**config.mk**
```make
export PLATFORM = asap7
export DESIGN_NAME = exhaustive_response_compactor_flat
export DESIGN_NICKNAME = d
export VERILOG_FILES = /design/src/rtl/exhaustive_response_compactor_if.sv /design/src/rtl/exhaustive_response_compactor.sv /design/src/flat_wrapper.sv
export SDC_FILE = /design/constraint.sdc
export NUM_CORES = 1
export LEC_CHECK = 0
export ABC_AREA = 1
export BUFFER_PORTS_ARGS = -buffer_cell BUFx2_ASAP7_75t_R
export CORE_AREA = 1 1 7.8 8.6
export CORNER = BC
export DETAILED_ROUTE_END_ITERATION = 7
export DIE_AREA = 0 0 8.8 9.6
export GPL_TIMING_DRIVEN = 0
export MAX_ROUTING_LAYER = M5
export PLACE_DENSITY = 0.79
export RECOVER_POWER = 50
export SYNTH_ARGS = -nofsm -noshare
export SYNTH_HDL_FRONTEND = slang
export SYNTH_SLANG_ARGS = --single-unit
```
**constraint.sdc**
```tcl
# times in ps, capacitances in fF
create_clock -name CK -period 180 [get_ports CK]
set_input_delay 27 -clock CK [delete_from_list [all_inputs] [get_ports CK]]
set_output_delay 27 -clock CK [all_outputs]
set_load 2 [all_outputs]
```
**src/rtl/exhaustive_response_compactor_if.sv**
```systemverilog
// Handshake and result bundle between the exhaustive-stimulus harness and the response compactor.
// Optional resp_map signal is present when RESP_MAP_EN is defined.
interface exhaustive_response_compactor_if #(
   parameter int VEC_W = 7,
   parameter int SIG_W = 16
);
   logic             start;
   logic             vec_valid;
   logic [VEC_W-1:0] vec_in;
   logic             resp_in;
   logic             vec_ready;
   logic             busy;
   logic             done;
   logic             seq_err;
   logic [SIG_W-1:0] signature;
   logic [VEC_W:0]   ones_count;
`ifdef RESP_MAP_EN
   logic [(1<<VEC_W)-1:0] resp_map;

   modport master (
      output start, vec_valid, vec_in, resp_in,
      input  vec_ready, busy, done, seq_err, signature, ones_count, resp_map
   );
   modport slave (
      input  start, vec_valid, vec_in, resp_in,
      output vec_ready, busy, done, seq_err, signature, ones_count, resp_map
   );
`else
   modport master (
      output start, vec_valid, vec_in, resp_in,
      input  vec_ready, busy, done, seq_err, signature, ones_count
   );
   modport slave (
      input  start, vec_valid, vec_in, resp_in,
      output vec_ready, busy, done, seq_err, signature, ones_count
   );
`endif
endinterface

```
**src/rtl/exhaustive_response_compactor.sv**
```systemverilog
// Compacts 2^VEC_W single-bit DUT responses into a MISR signature and ones count, checking vector order.
// Define RESP_MAP_EN to also keep a per-vector response map for diagnosis.
module exhaustive_response_compactor #(
   parameter int               VEC_W = 7,
   parameter int               SIG_W = 16,
   parameter logic [SIG_W-1:0] POLY  = 16'h1021,
   parameter logic [SIG_W-1:0] SEED  = 16'h0000
) (
   input  logic                            CK,
   input  logic                            reset,
   exhaustive_response_compactor_if.slave  bus
);

   typedef enum logic [1:0] {
      IDLE = 2'd0,
      RUN  = 2'd1,
      DONE = 2'd2
   } state_t;

   state_t           state_r;
   state_t           state_n;
   logic             busy_r;
   logic             done_r;
   logic             seq_err_r;
   logic [SIG_W-1:0] sig_r;
   logic [VEC_W:0]   ones_r;
   logic [VEC_W-1:0] exp_idx_r;
   logic             accept_s;
   logic             start_ok_s;
   logic             last_s;

   function automatic logic [SIG_W-1:0] misr_step(input logic [SIG_W-1:0] sig, input logic bit_in);
      misr_step = {sig[SIG_W-2:0], 1'b0}
                ^ (sig[SIG_W-1] ? POLY : {SIG_W{1'b0}})
                ^ {{(SIG_W-1){1'b0}}, bit_in};
   endfunction

   assign accept_s   = bus.vec_valid && (state_r == RUN);
   assign start_ok_s = bus.start && (state_r != RUN);
   assign last_s     = (exp_idx_r == {VEC_W{1'b1}});

   // Run-control next-state logic; start is ignored while a run is in progress.
   always_comb begin
      state_n = state_r;
      case (state_r)
         IDLE: begin
            if (bus.start) state_n = RUN;
            else           state_n = IDLE;
         end
         RUN: begin
            if (accept_s && last_s) state_n = DONE;
            else                    state_n = RUN;
         end
         DONE: begin
            if (bus.start) state_n = RUN;
            else           state_n = DONE;
         end
         default: state_n = IDLE;
      endcase
   end

   // State register with status flags registered from the next state.
   always_ff @(posedge CK or posedge reset) begin
      if (reset) begin
         state_r <= IDLE;
         busy_r  <= 1'b0;
         done_r  <= 1'b0;
      end else begin
         state_r <= state_n;
         busy_r  <= (state_n == RUN);
         done_r  <= (state_n == DONE);
      end
   end

   // Compaction datapath: a restart clears results, each accept folds one response in.
   always_ff @(posedge CK or posedge reset) begin
      if (reset) begin
         sig_r     <= SEED;
         ones_r    <= {(VEC_W+1){1'b0}};
         exp_idx_r <= {VEC_W{1'b0}};
         seq_err_r <= 1'b0;
      end else if (start_ok_s) begin
         sig_r     <= SEED;
         ones_r    <= {(VEC_W+1){1'b0}};
         exp_idx_r <= {VEC_W{1'b0}};
         seq_err_r <= 1'b0;
      end else if (accept_s) begin
         sig_r     <= misr_step(sig_r, bus.resp_in);
         ones_r    <= ones_r + {{VEC_W{1'b0}}, bus.resp_in};
         exp_idx_r <= exp_idx_r + {{(VEC_W-1){1'b0}}, 1'b1};
         seq_err_r <= seq_err_r | (bus.vec_in != exp_idx_r);
      end
   end

`ifdef RESP_MAP_EN
   logic [(1<<VEC_W)-1:0] resp_map_r;

   // Map is indexed by the vector actually received so misordered runs stay diagnosable.
   always_ff @(posedge CK or posedge reset) begin
      if (reset) begin
         resp_map_r <= {(1<<VEC_W){1'b0}};
      end else if (start_ok_s) begin
         resp_map_r <= {(1<<VEC_W){1'b0}};
      end else if (accept_s) begin
         resp_map_r[bus.vec_in] <= bus.resp_in;
      end
   end

   assign bus.resp_map = resp_map_r;
`endif

   assign bus.vec_ready  = busy_r;
   assign bus.busy       = busy_r;
   assign bus.done       = done_r;
   assign bus.seq_err    = seq_err_r;
   assign bus.signature  = sig_r;
   assign bus.ones_count = ones_r;

endmodule

```
**src/flat_wrapper.sv**
```systemverilog
// flat-port wrapper written by rule: the top's interface ports become plain ports
module exhaustive_response_compactor_flat 
#(
   parameter int               VEC_W = 7,
   parameter int               SIG_W = 16,
   parameter logic [SIG_W-1:0] POLY  = 16'h1021,
   parameter logic [SIG_W-1:0] SEED  = 16'h0000
)
  (CK, reset, bus_start, bus_vec_valid, bus_vec_in, bus_resp_in, bus_vec_ready, bus_busy, bus_done, bus_seq_err, bus_signature, bus_ones_count);
  exhaustive_response_compactor_if #(.VEC_W(VEC_W), .SIG_W(SIG_W)) bus_i ();
  input  logic CK;
  input  logic reset;
  input wire logic [$bits(bus_i.start)-1:0] bus_start;
  input wire logic [$bits(bus_i.vec_valid)-1:0] bus_vec_valid;
  input wire logic [$bits(bus_i.vec_in)-1:0] bus_vec_in;
  input wire logic [$bits(bus_i.resp_in)-1:0] bus_resp_in;
  output wire logic [$bits(bus_i.vec_ready)-1:0] bus_vec_ready;
  output wire logic [$bits(bus_i.busy)-1:0] bus_busy;
  output wire logic [$bits(bus_i.done)-1:0] bus_done;
  output wire logic [$bits(bus_i.seq_err)-1:0] bus_seq_err;
  output wire logic [$bits(bus_i.signature)-1:0] bus_signature;
  output wire logic [$bits(bus_i.ones_count)-1:0] bus_ones_count;
  assign bus_i.start = bus_start;
  assign bus_i.vec_valid = bus_vec_valid;
  assign bus_i.vec_in = bus_vec_in;
  assign bus_i.resp_in = bus_resp_in;
  assign bus_vec_ready = bus_i.vec_ready;
  assign bus_busy = bus_i.busy;
  assign bus_done = bus_i.done;
  assign bus_seq_err = bus_i.seq_err;
  assign bus_signature = bus_i.signature;
  assign bus_ones_count = bus_i.ones_count;
  exhaustive_response_compactor #(.VEC_W(VEC_W), .SIG_W(SIG_W), .POLY(POLY), .SEED(SEED)) u_core (.CK(CK), .reset(reset), .bus(bus_i));
endmodule
```
==> results.yml, run 1 <==
detailed_routing:
  drt-m2-wl_um: 165
  vias: 1755
  vias_per_cell: 5.57
  routed-wl-m3_um: 210
  ant_nets: 0
  drt_iter0_markers: 46
  totalWireLength_um: 432
  routed-wl-m4_um: 34
  wire_per_inst_um: 1.37
  firstDrtPassIters: 2
  remaining_drc_errors: 0
sta:
  fin_tns_setup_ps: 0
  finalSetupViolCount: 0
  fin_skew_ps: 3.28
  maxSlewViolCount: 0
  relSlewSlack: 0.355
  period_minus_slack_ps: 174
  tightest_slew_ps: 206
  fmax_mhz: 5740
  rsz0062_at_grt: "true"
  final-hold-violation-count: 0
  fin_crit_sh: 0.968
floorplan:
  die_area_um2: 84.5
  die_y_um: 9.60
  initial_core_util: 0.539
  core_um2: 49.2
  num_rows: 27
  die_w_um: 8.80
  io_pins: 40
worst_setup_path:
  critPathLaunchType: "register"
  critPathKind: "reg2reg"
  crit_fanout: 7
  critPathMaxStageDelay_ps: 59
  cp_common_cell: "INVx4"
  cp.arrival_ps: 200
  endpoint_kind: "register"
  critPathRequiredTime_ps: 205
  worstPathCellList: "INVx4 > NAND3x2 > INVx4 > NAND2x1 > OR2x2 > AND3x1"
  regToRegSetupSlack_ps: 6
  slowest_stage: "DFFASRHQNx1"
  r2r_cells: 6
  r2r_start: "u_core.bus.busy"
  r2r_end: "u_core.bus.ones_count[1]"
synth:
  avgSynthCellArea_um2: 0.149
  synth.ff_latch_count: 34
  ys_warn_count: 1
  synth-seq-area-share: 0.486
  synth_cell_types: 25
  synthCells: 178
  syn_area_um2: 26.5
layout:
  mostFrequentLayoutCell: "BUFx2"
  area_growth_pct: 26.4
  antennaDiodeCount: 0
  drive_gt1_frac: 0.314
  nets: 272
  final_cell_mix: "BUFx2 (46), DFFASRHQNx1 (34), TIEHIx1 (34)"
power:
  fin_total_pwr_mw: 1.39
  power_density_nw_per_um2: 41300
  ir_drop_mv: 7.70
  p_leak_nw: 15.9
hold_path:
  min_to: "u_core.bus.busy"
  min-delay-path-class: "in2reg"
  hold_depth: 3
  worstHoldStart: "bus_start"
global_route:
  grt_use_total: 0.0891
  grt_pass1_wl_um: 729
  gr-total-overflow: 0
  grt_max_degree: 35
  grt_pass1_vias: 1723
placed_design:
  gp_congestion: 0.553
  hpwlAfterDp_um: 339
  io_buffer_count: 39
clock_network:
  clkTransAtPathRegs_ps: 24
  cts_root_buf: "BUFx2"
  htreeDepth: 2
  cts_tree: "built"
  cts_made_buffers: 5
  ctsLongestPathBuffers: 2
  cts_sinks: 34
  clock_latency_ps: 38
  hold_buffers: 0
job:
  drv_cap: 0
status:
  status: "completed"
## report_power, final
part | switching, mW | internal [mW] | total (mW)
sequential | 0.0851 | 0.428 | 0.513
combinational | 0.351 | 0.319 | 0.670
clock | 0.101 | 0.103 | 0.204
## per-layer routing
metal	track usage	share of wire
M2	0.144	0.38
M3	0.140	0.49
M4	0.0201	0.079
M5	0.0294	0.049
M6	-	0
M7	-	0
## sequential cells by signal (all words and copies together), names as in the netlist
signal                 count
u_core.bus.busy            1
u_core.bus.done            1
u_core.bus.ones_count      8
u_core.bus.seq_err         1
u_core.bus.signature      16
u_core.exp_idx_r           7
## layout make-up
type                            instances  area, um2
Fill cell                             276       15.7
Clock buffer                            7      0.773
Timing Repair Buffer                   42       3.11
Inverter                               38       1.82
Tie cell                               34       1.49
Sequential cell                        34       12.9
Multi-Input combinational cell         99       11.2
Clock inverter                          1     0.0875
Buffer                                  6      0.583
Tap cell                               54       1.57
## per-stage QoR
step                      hold WS [ps]  setup slack, ps  utilization  cell area, um2  std cells
after floorplan                   27.5             7.40            -            28.0        211
after global placement            39.3             1.12        0.658            32.4        304
after detailed placement          39.5             2.33        0.658            32.4        304
after CTS                         1.12             2.63        0.678            33.3        313
after global routing              1.25           -0.790        0.682            33.5        315
final                             1.67             5.75        0.682            33.5        315
## worst max-delay path: cells and delay by family, from the launching register on
kind	cells	cell delay [ps]
buffers and inverters	2	27
flip-flops	1	59
AND/OR/NAND/NOR	4	74
## how the worst max path moves through the flow
stage | startpoint | end | slack, ps | cells after the start
final | u_core.bus.busy | u_core.bus.ones_count[1] | 6 | 6
after global routing | u_core.bus.busy | u_core.bus.ones_count[1] | -0.8 | 6
after CTS | u_core.bus.done | u_core.exp_idx_r[1] | 3 | 7
after detailed placement | u_core.bus.done | u_core.exp_idx_r[1] | 2 | 5
after global placement | u_core.bus.done | u_core.exp_idx_r[1] | 1 | 5
after floorplan | u_core.bus.done | u_core.exp_idx_r[1] | 7 | 7
## logic make-up (layout without fill, tap and decap cells)
| group | after synthesis | after routing | share of synthesized area |
|---|---|---|---|
| xor gates and xnor gates | 10 | 10 | 0.0604 |
| and+or+nand+nor | 47 | 47 | 0.176 |
| DFF | 34 | 34 | 0.486 |
| AOI/OAI and AO/OA | 42 | 42 | 0.187 |
| buffers and inverters | 44 | 94 | 0.0896 |
| other | 1 | 34 | 0.00165 |
## repair_timing
action / 4_1_cts / 5_1_grt
setup buffers: 1 / 2
setup endpoints to repair: 1 / 2
resized for setup: 0 / 1
cloned: 0 / 0
## cells in the mapped netlist (all sizes together)
cell	count	area, um2
TIEHI	1	0.0437
AND3	6	0.539
AOI21	11	1.28
AND2	3	0.262
NOR3	2	0.321
BUF	6	0.554
AO21	6	0.525
OAI21	9	1.05
DFFASRHQN	34	12.9
AO22	16	2.10
NAND3	2	0.452
NOR2	14	1.22
XOR2	5	0.802
XNOR2	5	0.802
INV	38	1.82
OR2	3	0.262
NAND2	17	1.60
Power figures use the tool's default switching activity.
==> run 2, diff against run 1 <==
- CORE_AREA: 1 1 7.8 8.6 -> 2 2 9.9 10.9
- DIE_AREA: 0 0 8.8 9.6 -> 0 0 11.9 12.9
- PLACE_DENSITY: 0.79 -> unset
==> results.yml, run 2 (synthesis results as in run 1) <==
status:
  status: "completed"
global_route:
  grt_use_total: 0.0532
  gr-total-overflow: 0
  grt_max_degree: 35
  grt_pass1_vias: 1595
  grt_pass1_wl_um: 788
detailed_routing:
  firstDrtPassIters: 3
  vias: 1709
  routed-wl-m3_um: 217
  drt-m2-wl_um: 196
  wire_per_inst_um: 1.50
  ant_nets: 0
  totalWireLength_um: 489
  vias_per_cell: 5.23
  routed-wl-m4_um: 48
  drt_iter0_markers: 71
  remaining_drc_errors: 0
floorplan:
  initial_core_util: 0.392
  io_pins: 40
  core_um2: 67.7
  die_w_um: 11.9
  die_area_um2: 154
  die_y_um: 12.9
  num_rows: 32
clock_network:
  clock_latency_ps: 37
  cts_tree: "built"
  cts_made_buffers: 5
  clkTransAtPathRegs_ps: 22
  cts_root_buf: "BUFx2"
  ctsLongestPathBuffers: 2
  cts_sinks: 34
  cts_resized: 0
  htreeDepth: 2
sta:
  maxSlewViolCount: 0
  relSlewSlack: 0.338
  fmax_mhz: 5740
  finalSetupViolCount: 0
  fin_crit_sh: 0.969
  fin_skew_ps: 3.31
  fin_tns_setup_ps: 0
  hold_slack_ps: 14.3
  period_minus_slack_ps: 174
  final-hold-violation-count: 0
  tightest_slew_ps: 212
placed_design:
  gp_congestion: 0.578
  hpwlAfterDp_um: 388
  io_buffer_count: 39
  placed_area_um2: 32.7
worst_setup_path:
  r2r_end: "u_core.exp_idx_r[1]"
  crit_path_start: "u_core.bus.busy"
  critPathLaunchType: "register"
  r2r_start: "u_core.bus.busy"
  r2r_cells: 7
  regToRegSetupSlack_ps: 6
  critPathKind: "reg2reg"
  crit_fanout: 10
  cp.arrival_ps: 199
  crit_end: "u_core.exp_idx_r[1]"
  endpoint_kind: "register"
  critPathRequiredTime_ps: 205
hold_path:
  worstHoldStart: "bus_start"
  min-delay-path-class: "in2reg"
power:
  p_leak_nw: 16.1
  power_density_nw_per_um2: 41000
  ir_drop_mv: 8.84
layout:
  design_area_um2: 34.0
  mostFrequentLayoutCell: "BUFx2"
  largest_register_ffs: 16
  final_cell_mix: "BUFx2 (48), DFFASRHQNx1 (34), TIEHIx1 (34)"
  area_growth_pct: 28.2
  antennaDiodeCount: 0
  n_fill_cell: 393
  drive_gt1_frac: 0.319
  nets: 274
  multiInputGateArea_um2: 11.2
  seqCellArea_um2: 12.9
job:
  drv_cap: 0
==> run 2: changes by cell type in the layout (fill, tap and decap cells not counted), sizes merged <==
cell	previous run	this run
INV	39	38
BUF	55	58
==> run 2: worst min path at each step <==
stage	end	slack, ps	depth (start not counted)
final	u_core.bus.busy	14	4
after global placement	u_core.bus.ones_count[2]	39	1
after CTS	u_core.bus.busy	1	3
after global routing	u_core.bus.busy	12	4
after detailed placement	u_core.bus.ones_count[2]	39	1
after floorplan	u_core.bus.busy	27	2
==> run 2: per-stage QoR <==
step           power [mW]  setup slack [ps]   util  instances
3_3_place_gp         1.20            -0.957  0.483        314
5_1_grt              1.46            -0.151  0.503        327
4_1_cts              1.40              1.74  0.498        323
3_5_place_dp         1.20            -0.358  0.483        314
6_report             1.39              5.63  0.503        327
2_1_floorplan        1.04              7.40      -        211
==> run 2: what timing repair did <==
action / CTS / global route
pin swaps: 0 / 1
setup endpoints to repair: 2 / 2
hold buffers: 0 / 1
setup buffers: 1 / 3
endpoints found under the hold margin: 0 / 1
==> run 2: layer usage <==
| layer | track usage | part of all wire | vias to the layer above |
|---|---|---|---|
| M2 | 0.0905 | 0.40 | 932 |
| M3 | 0.0703 | 0.44 | 67 |
| M5 | 0.0182 | 0.057 | 0 |
| M7 | - | 0 | - |
| M6 | - | 0 | 0 |
| M4 | 0.0233 | 0.098 | 21 |
| M1 | - | - | 689 |
==> run 2: critical path, stage by stage (launching register included) <==
cell	delay, ps
DFFASRHQNx1	53
BUFx3	19
OAI21x1	17
NAND2x2	16
INVx2	10
BUFx6f	15
OAI21x1	9
AND3x2	22
==> run 2: layout make-up <==
| type | instances | area share |
|---|---|---|
| tie cells | 34 | 0.0437 |
| plain buffers | 6 | 0.0163 |
| well taps | 64 | 0.0549 |
| flip-flops and latches | 34 | 0.379 |
| multi-input cells | 99 | 0.330 |
| inverters | 38 | 0.0536 |
| clock buffers | 8 | 0.0249 |
| repair buffers | 44 | 0.0977 |
==> run 2: report_power, final <==
group	switching [mW]	leakage, nW	total [mW]	internal, mW
combinational	0.355	11.7	0.681	0.326
sequential	0.0834	3.78	0.511	0.428
clock	0.0947	0.641	0.201	0.107
